[config.mk]
export PLATFORM = asap7
export DESIGN_NAME = fas_bist_flat
export DESIGN_NICKNAME = d
export VERILOG_FILES = /design/src/rtl/fas_bist_if.sv /design/src/rtl/fas_bist.sv /design/src/flat_wrapper.sv
export SDC_FILE = /design/constraint.sdc
export NUM_CORES = 1
export LEC_CHECK = 0
export CAP_MARGIN = 20
export CELL_PAD_IN_SITES_DETAIL_PLACEMENT = 1
export CELL_PAD_IN_SITES_GLOBAL_PLACEMENT = 1
export CORE_MARGIN = 0.5
export CORE_UTILIZATION = 50
export CORNER = TC
export DETAILED_ROUTE_END_ITERATION = 16
export DONT_BUFFER_PORTS = 1
export PLACE_DENSITY = 0.88
export SLEW_MARGIN = 15
export SYNTH_ARGS = -nofsm -noshare
export SYNTH_HDL_FRONTEND = slang
export SYNTH_SLANG_ARGS = --single-unit
export TNS_END_PERCENT = 5
[constraint.sdc]
# times in ps, capacitances in fF
create_clock -name clk -period 380 [get_ports clk]
set_clock_uncertainty 15 [all_clocks]
set_input_delay 0 -clock clk [delete_from_list [all_inputs] [get_ports clk]]
set_output_delay 0 -clock clk [all_outputs]
set_load 2 [all_outputs]
[src/rtl/fas_bist_if.sv]
// Operand/result bundle between the BIST engine and the FAS adder/subtractor.
interface fas_bist_if;
    logic [7:0] A;
    logic [7:0] B;
    logic       S;
    logic [7:0] Sum;
    logic       Cout;

    modport master (output A, B, S, input Sum, Cout);
    modport slave  (input A, B, S, output Sum, Cout);
endinterface

[src/rtl/fas_bist.sv]
// Self-test engine for the 8-bit FAS: drives a fixed vector sequence, checks
// Sum/Cout against a golden result delayed by LAT cycles, and reports status.
module fas_bist #(
    parameter int         NVEC = 512,
    parameter int         LAT  = 0,
    parameter logic [7:0] SEED = 8'hA5
) (
    input  logic        clk,
    input  logic        rst_n,
    input  logic        start,
    output logic        busy,
    output logic        done,
    output logic        pass,
    output logic [15:0] err_count,
    output logic        fail_valid,
    output logic [8:0]  fail_idx,
    output logic [1:0]  dbg_state,
    fas_bist_if.master  fas
);
    typedef enum logic [1:0] {IDLE, RUN, DRAIN, DONE} state_t;

    localparam logic [9:0] NV = 10'(NVEC);

    state_t     state;
    logic [9:0] vidx;
    logic [1:0] dcnt;

    // Stage 0 is aligned with the vector currently on A/B/S; stage LAT meets Sum/Cout.
    logic [LAT:0] vld;
    logic [8:0]   exp_res  [0:LAT];
    logic [8:0]   idx_pipe [0:LAT];

    logic       issue;
    logic [8:0] issue_idx;
    logic [7:0] cur_a;
    logic [7:0] cur_b;
    logic       cur_s;
    logic [8:0] cur_res;
    logic       hit;

    assign dbg_state = state;

    always_comb begin
        issue     = 1'b0;
        issue_idx = vidx[8:0];
        if (state == IDLE && start) begin
            issue     = 1'b1;
            issue_idx = 9'd0;
        end else if (state == RUN && vidx < NV) begin
            issue = 1'b1;
        end
        cur_a = issue_idx[7:0];
        cur_b = {issue_idx[3:0], issue_idx[7:4]} ^ SEED;
        cur_s = issue_idx[8];
        if (cur_s)
            cur_res = {1'b0, cur_a} + {1'b0, ~cur_b} + 9'd1;
        else
            cur_res = {1'b0, cur_a} + {1'b0, cur_b};
    end

    assign hit = vld[LAT] && ({fas.Cout, fas.Sum} != exp_res[LAT]);

    always_ff @(posedge clk) begin
        if (!rst_n) begin
            vld   <= '0;
            fas.A <= 8'd0;
            fas.B <= 8'd0;
            fas.S <= 1'b0;
        end else begin
            vld[0] <= issue;
            if (issue) begin
                fas.A       <= cur_a;
                fas.B       <= cur_b;
                fas.S       <= cur_s;
                exp_res[0]  <= cur_res;
                idx_pipe[0] <= issue_idx;
            end
            for (int k = 1; k <= LAT; k++) begin
                vld[k]      <= vld[k-1];
                exp_res[k]  <= exp_res[k-1];
                idx_pipe[k] <= idx_pipe[k-1];
            end
        end
    end

    // start is a level request taken only in IDLE (no queuing); busy spans
    // RUN..DONE and done pulses for the single DONE cycle of each run.
    always_ff @(posedge clk) begin
        if (!rst_n) begin
            state      <= IDLE;
            busy       <= 1'b0;
            done       <= 1'b0;
            pass       <= 1'b0;
            err_count  <= 16'd0;
            fail_valid <= 1'b0;
            fail_idx   <= 9'd0;
            vidx       <= 10'd0;
            dcnt       <= 2'd0;
        end else begin
            done <= 1'b0;
            if (hit) begin
                if (err_count != 16'hFFFF)
                    err_count <= err_count + 16'd1;
                if (!fail_valid) begin
                    fail_valid <= 1'b1;
                    fail_idx   <= idx_pipe[LAT];
                end
            end
            case (state)
                IDLE: begin
                    if (start) begin
                        state      <= RUN;
                        busy       <= 1'b1;
                        pass       <= 1'b0;
                        err_count  <= 16'd0;
                        fail_valid <= 1'b0;
                        fail_idx   <= 9'd0;
                        vidx       <= 10'd1;
                    end
                end
                RUN: begin
                    if (vidx < NV) begin
                        vidx <= vidx + 10'd1;
                    end else if (LAT == 0) begin
                        // Final compare lands on this edge, so fold it into pass.
                        state <= DONE;
                        done  <= 1'b1;
                        pass  <= (err_count == 16'd0) && !hit;
                    end else begin
                        state <= DRAIN;
                        dcnt  <= 2'd0;
                    end
                end
                DRAIN: begin
                    if (dcnt == 2'(LAT - 1)) begin
                        state <= DONE;
                        done  <= 1'b1;
                        pass  <= (err_count == 16'd0) && !hit;
                    end else begin
                        dcnt <= dcnt + 2'd1;
                    end
                end
                DONE: begin
                    state <= IDLE;
                    busy  <= 1'b0;
                end
                default: state <= IDLE;
            endcase
        end
    end
endmodule

[src/flat_wrapper.sv]
// flat-port wrapper written by rule: the top's interface ports become plain ports
module fas_bist_flat 
#(
    parameter int         NVEC = 512,
    parameter int         LAT  = 0,
    parameter logic [7:0] SEED = 8'hA5
)
  (clk, rst_n, start, busy, done, pass, err_count, fail_valid, fail_idx, dbg_state, fas_A, fas_B, fas_S, fas_Sum, fas_Cout);
  fas_bist_if fas_i ();
  input  logic clk;
  input  logic rst_n;
  input  logic start;
  output logic busy;
  output logic done;
  output logic pass;
  output logic [15:0] err_count;
  output logic fail_valid;
  output logic [8:0] fail_idx;
  output logic [1:0] dbg_state;
  output wire logic [$bits(fas_i.A)-1:0] fas_A;
  output wire logic [$bits(fas_i.B)-1:0] fas_B;
  output wire logic [$bits(fas_i.S)-1:0] fas_S;
  input wire logic [$bits(fas_i.Sum)-1:0] fas_Sum;
  input wire logic [$bits(fas_i.Cout)-1:0] fas_Cout;
  assign fas_A = fas_i.A;
  assign fas_B = fas_i.B;
  assign fas_S = fas_i.S;
  assign fas_i.Sum = fas_Sum;
  assign fas_i.Cout = fas_Cout;
  fas_bist #(.NVEC(NVEC), .LAT(LAT), .SEED(SEED)) u_core (.clk(clk), .rst_n(rst_n), .start(start), .busy(busy), .done(done), .pass(pass), .err_count(err_count), .fail_valid(fail_valid), .fail_idx(fail_idx), .dbg_state(dbg_state), .fas(fas_i));
endmodule
==> results of run 1 <==
-- registers in the layout (all words and copies together) (netlist names), 2 cells and up --
| register | flops |
|---|---|
| u_core.exp_res | 9 |
| u_core.fail_idx | 9 |
| u_core.dcnt | 2 |
| u_core.err_count | 16 |
| u_core.vidx | 10 |
| u_core.fas.B | 8 |
| u_core.dbg_state | 2 |
| u_core.fas.A | 4 |
| u_core.idx_pipe | 9 |
-- cells by family (layout without fill, tap and decap cells) --
kind of cell	count (synthesis)	in the layout	share of synthesized area, %
buffers and inverters	87	102	8.63
flip-flops	75	75	36.0
AO/OA/AOI/OAI	118	118	22.8
AND/OR/NAND/NOR	173	173	26.8
XOR/XNOR	19	19	5.03
adder cells (fa/ha/maj)	4	4	0.863
-- worst min-delay path, delay by kind of cell --
family                 cells  cell delay [ps]
buffers and inverters      4               80
and+or+nand+nor            1               18
-- what timing repair did --
item	in CTS	in global routing
endpoints found under the hold margin	51	0
hold buffers	12	0
setup buffers	0	0
-- cell type report --
cell class | count | area share (%)
clock buffer | 11 | 1.86
clock inverter | 5 | 0.680
inverter | 59 | 4.01
multi-input combinational | 314 | 52.4
sequential | 75 | 34.0
tap | 80 | 3.63
timing repair buffer | 27 | 3.40
-- power groups by stage --
stage	Clock, mW	Combinational, mW	Sequential [mW]
detailed placement	0	0.0751	0.267
global route	0.160	0.0819	0.258
CTS	0.153	0.0782	0.257
global placement	0	0.0740	0.267
floorplan	0	0.0733	0.264
finish	0.153	0.0781	0.257
-- layout by cell type (no fill, tap or decap), types with 19 or more instances in the layout --
cell,n
AND2x2,19
AO21x1,19
DFFHQNx1,75
INVx1,59
NAND2x1,36
OA211x2,27
OA21x2,22
OAI21x1,24
OR2x2,19
OR3x1,28
-- path summary, 6_finish.rpt --
kind,start,to,slack (ps),cells past startpoint
setup / recovery,u_core.dbg_state[1]$_SDFFE_PN0P_,u_core.exp_res[0][7]$_DFFE_PP_,39,6
setup reg to reg,u_core.dbg_state[1]$_SDFFE_PN0P_,u_core.exp_res[0][7]$_DFFE_PP_,39,6
hold / removal,rst_n,u_core.busy$_SDFFE_PN0P_,2,5
hold reg to reg,u_core.fas.B[6]$_SDFFE_PN0P_,u_core.fas.B[6]$_SDFFE_PN0P_,38,1
-- routing by layer --
metal,GRT usage [%],vias up
M7,0,-
M5,2.47,0
M1,-,1654
M3,21.2,245
M6,0,0
M4,2.86,46
M2,24.2,2373
-- through the flow --
step | total power [mW] | util (%) | setup WS [ps]
after global routing | 0.500 | 54.3 | 32.2
after floorplan | 0.337 | - | 64.9
final | 0.487 | 54.3 | 38.6
after CTS | 0.488 | 54.3 | 42.6
after detailed placement | 0.342 | 52.2 | 45.4
after global placement | 0.341 | 52.2 | 50.9
==> run_results.csv, run 1 <==
group,metric,value,unit
floorplan,row_count,40,
setup_path,cp.arrival,387,ps
floorplan,die_x,12.0,um
logic_synthesis,synthesis.nets,488,
power_and_ir_drop,p_switching,0.141,mW
outcome,outcome,"finished clean",
floorplan,die-area,145,sq um
placed_design,placed_cells,543,
power_and_ir_drop,peakVddDrop,4540,uV
clocking,cts_sinks,75,
global_routing,grt_pass1_vias,4114,
clocking,cts_made_buffers,9,
setup_path,path_class,"reg -> reg",
cells_and_area,instances_no_fill,571,
setup_path,critPathLaunchType,"flop",
clocking,clock_latency,65,ps
power_and_ir_drop,p_leak,59.8,nW
placed_design,postPlaceCellArea,61.8,sq um
logic_synthesis,syn_inst,476,
logic_synthesis,synth_common_cells,"75 x DFFHQNx1, 59 x INVx1, 36 x NAND2x1",
cells_and_area,fillers,840,
logic_synthesis,yosys_warnings,1,
route,m4_wirelength,95,um
clocking,cts-root-buf,"BUFx4",
route,routedWlPerCell,2.13,um
sta,fin_crit_sh,89.8,%
route,top_layer,"M5",
setup_path,critPathMostFrequentCell,"AND3x2",
sta,rsz0062_at_grt,"false",
logic_synthesis,synthTopCellsByArea,"DFFHQNx1 36%, NAND2x1 5.2%, OA211x2 5.2%",
power_and_ir_drop,swShare,29.0,%
floorplan,die_h,12.0,um
flow_run,cap_viol_max_count,0,
route,dr.pass1.iters,4,
placed_design,dp_hpwl,917,um
route,m3_length,606,um
sta,worst_pin_slew,107,ps
setup_path,worstSetupEndpointType,"flop",
logic_synthesis,ys_ff_latch,75,
cells_and_area,drive_gt1_share,33.0,%
logic_synthesis,yosysTopAreaCell,"DFFHQNx1",
setup_path,cp.required,426,ps
route,vias_per_cell,7.56,
setup_path,cp_max_fo,17,
logic_synthesis,async_reset_ff_share,0,%
logic_synthesis,syn_area,60.8,sq um
power_and_ir_drop,internal_power,0.346,mW
sta,min_period,341,ps
floorplan,ioPinCount,60,
setup_path,max_stage_delay,72,ps
setup_path,cp_cell_sequence,"AND3x2 > OR3x1 > OR4x1 > AND3x2 > OR5x1 > OA211x2",
placed_design,gp_congestion,0.587,
sta,final-setup-viol-count,0,
setup_path,cp.buffers_inverters,0,
clocking,clockBufferDepth,2,
clocking,h-tree-depth,3,
cells_and_area,area_delta_synth_final,5.73,%
global_routing,grt_use_total,10.4,%
clocking,post_cts_resized,0,
floorplan,core_area,118,sq um
global_routing,grt_max_degree,34,
logic_synthesis,ys_seq_area_share,36.0,%
cells_and_area,diodes,0,
logic_synthesis,synth_area_per_cell,0.128,sq um
route,drc,0,
clocking,path_clk_slew,26,ps
cells_and_area,multi_input_area,33.7,sq um
floorplan,start_util,51.4,%
global_routing,grt-ovfl-total,0,
power_and_ir_drop,comb_power_share,16.0,%
global_routing,grt_first_pass_wirelength,1970,um
power_and_ir_drop,power.density,7580,nW/um^2
cells_and_area,seqCellArea,21.9,sq um
sta,slew_viol_final,0,
clocking,cts_tree,"done",
logic_synthesis,synth_top_cell_area_share,36.0,%
route,detail-route-antenna-nets,0,
worst_hold_path,hold_class,"in -> reg",
power_and_ir_drop,seqPwrFrac,52.7,%
route,wl,1220,um
power_and_ir_drop,clockPowerShare,31.3,%
cells_and_area,design_area,64.3,sq um
sta,slew_headroom,66.7,%
sta,hold_violations,0,
logic_synthesis,synth_cell_type_count,38,
cells_and_area,layout.nets,498,
setup_path,critPathTopFamily,"simple AND/OR/NAND/NOR gates",
placed_design,port_buffers,0,
setup_path,critPathSlowestCell,"DFFHQNx1",
sta,fin_hold_ws,2.21,ps
logic_synthesis,yosysMostFrequentCell,"DFFHQNx1",
sta,fmax,2.93,GHz
route,num_vias,4318,
logic_synthesis,ys.flop_type,"DFFHQNx1",
route,drtIter0Drc,103,
route,m2_length,482,um
sta,fin_setup_tns,0,ps
No activity file was read; power rests on OpenSTA's default activity.
==> run 2, diff against run 1 <==
==> constraint.sdc (replaced) <==
# times in ps, capacitances in fF
create_clock -name clk -period 365 [get_ports clk]
set_clock_uncertainty 15 [all_clocks]
set_input_delay 0 -clock clk [delete_from_list [all_inputs] [get_ports clk]]
set_output_delay 0 -clock clk [all_outputs]
set_load 2 [all_outputs]
==> run_results.csv, run 2 (synthesis results as in run 1) <==
group,metric,value,unit
cells_and_area,reg_top3,"u_core.err_count (16), u_core.vidx (10)",
clocking,cts_made_buffers,9,
clocking,clock_latency,65,ps
placed_design,dp_hpwl,924,um
setup_path,cp.required,411,ps
cells_and_area,fillers,840,
flow_run,cap_viol_max_count,0,
floorplan,die_h,12.0,um
setup_path,critPathTopFamily,"simple AND/OR/NAND/NOR gates",
placed_design,placed_cells,547,
placed_design,pre_cts_ws,33.3,ps
setup_path,cp_max_fo,14,
route,drc,0,
clocking,post_cts_resized,0,
floorplan,die_x,12.0,um
floorplan,start_util,51.4,%
cells_and_area,largest_register_ffs,16,
sta,fmax,2.97,GHz
power_and_ir_drop,comb_power_share,15.3,%
clocking,path_clk_slew,25,ps
worst_hold_path,hold_class,"in -> reg",
sta,setup_ws,28.3,ps
floorplan,row_count,40,
sta,worst_pin_slew,109,ps
power_and_ir_drop,peakVddDrop,4590,uV
cells_and_area,final_common_cell,"DFFHQNx1",
sta,fin_hold_ws,1.58,ps
clocking,cts-root-buf,"BUFx4",
cells_and_area,largest-register,"u_core.err_count",
cells_and_area,final_cell_mix,"75 x DFFHQNx1, 59 x INVx1, 36 x NAND2x1, 28 x OR3x1, 27 x OA211x2",
setup_path,worstSetupEndpointType,"flop",
route,detail-route-antenna-nets,0,
route,routedWlPerCell,2.12,um
power_and_ir_drop,p_total,0.539,mW
floorplan,ioPinCount,60,
power_and_ir_drop,internal_power,0.397,mW
placed_design,postPlaceCellArea,62.2,sq um
setup_path,max_stage_delay,70,ps
clocking,clockBufferDepth,2,
route,num_vias,4319,
sta,fin_setup_tns,0,ps
cells_and_area,diodes,0,
route,m4_wirelength,96,um
power_and_ir_drop,seqPwrFrac,49.6,%
sta,min_period,337,ps
sta,hold_violations,0,
sta,fin_crit_sh,92.2,%
route,vias_per_cell,7.51,
power_and_ir_drop,p_leak,61.5,nW
setup_path,cp.buffers_inverters,0,
global_routing,grt-ovfl-total,0,
sta,slew_headroom,65.8,%
power_and_ir_drop,p_switching,0.141,mW
sta,slew_viol_final,0,
route,dr.pass1.iters,4,
cells_and_area,seqCellArea,21.9,sq um
setup_path,cp_cell_sequence,"AND3x2 > OR3x1 > OR4x1 > AND3x2 > OR5x1 > OA211x2",
setup_path,cp.arrival,383,ps
placed_design,gp_congestion,0.583,
global_routing,grt_max_degree,34,
route,m3_length,600,um
cells_and_area,layout.nets,502,
sta,final-setup-viol-count,0,
clocking,h-tree-depth,3,
power_and_ir_drop,power.density,8270,nW/um^2
global_routing,grt_pass1_vias,4090,
placed_design,port_buffers,0,
cells_and_area,final_util,55.0,%
outcome,outcome,"finished clean",
setup_path,critPathSlowestCell,"DFFHQNx1",
setup_path,path_class,"reg -> reg",
cells_and_area,instances_no_fill,575,
route,drtIter0Drc,84,
floorplan,die-area,145,sq um
route,wl,1220,um
power_and_ir_drop,swShare,26.3,%
global_routing,grt_first_pass_wirelength,1960,um
cells_and_area,multi_input_area,33.7,sq um
setup_path,critPathMostFrequentCell,"AND3x2",
cells_and_area,area_delta_synth_final,7.14,%
setup_path,critPathLaunchType,"flop",
floorplan,core_area,118,sq um
clocking,cts_tree,"done",
clocking,cts_sinks,75,
cells_and_area,design_area,65.2,sq um
power_and_ir_drop,clockPowerShare,35.1,%
cells_and_area,drive_gt1_share,33.5,%
route,m2_length,485,um
sta,rsz0062_at_grt,"false",
global_routing,grt_use_total,10.4,%
==> run 2: timing repair <==
action | 4_1_cts | 5_1_grt
setup buffers | 0 | 0
hold buffers | 12 | 0
endpoints found under the hold margin | 49 | 0
==> run 2: routing by layer <==
| metal | up-vias | global-route usage, % | part of all wire (%) |
|---|---|---|---|
| M4 | 54 | 2.86 | 7.9 |
| M6 | 0 | 0 | 0 |
| M1 | 1662 | - | - |
| M5 | 0 | 3.20 | 3.0 |
| M2 | 2383 | 23.4 | 40 |
| M7 | - | 0 | 0 |
| M3 | 220 | 21.4 | 49 |
==> run 2: final timing paths <==
check / to / slack, ps / cells past startpoint / start
max: u_core.exp_res[0][7]$_DFFE_PP_ / 28 / 6 / u_core.dbg_state[1]$_SDFFE_PN0P_
min: u_core.fail_valid$_SDFF_PN0_ / 2 / 4 / fas_Sum[5]
max reg2reg: u_core.exp_res[0][7]$_DFFE_PP_ / 28 / 6 / u_core.dbg_state[1]$_SDFFE_PN0P_
min reg2reg: u_core.fas.B[6]$_SDFFE_PN0P_ / 38 / 1 / u_core.fas.B[6]$_SDFFE_PN0P_
==> run 2: worst reg2reg max path: stages, from the launching register on <==
cell,delay [ps]
DFFHQNx1,70
AND3x2,46
OR3x1,57
OR4x1,43
AND3x2,22
OR5x1,44
OA211x2,36
==> run 2: power groups by stage <==
| stage | clock, mW | sequential (mW) | combinational [mW] |
|---|---|---|---|
| after global routing | 0.199 | 0.268 | 0.0862 |
| after floorplan | 0 | 0.275 | 0.0763 |
| after detailed placement | 0 | 0.277 | 0.0791 |
| final | 0.189 | 0.267 | 0.0823 |
| after CTS | 0.191 | 0.267 | 0.0823 |
| after global placement | 0 | 0.277 | 0.0778 |
==> run 2: final cells by class <==
cell class / count / share of cell area (%)
multi-input cells: 314 / 51.7
flip-flops and latches: 75 / 33.6
repair buffers: 31 / 3.98
inverters: 59 / 3.96
well taps: 80 / 3.58
clock buffers: 15 / 3.04
clock inverters: 1 / 0.157
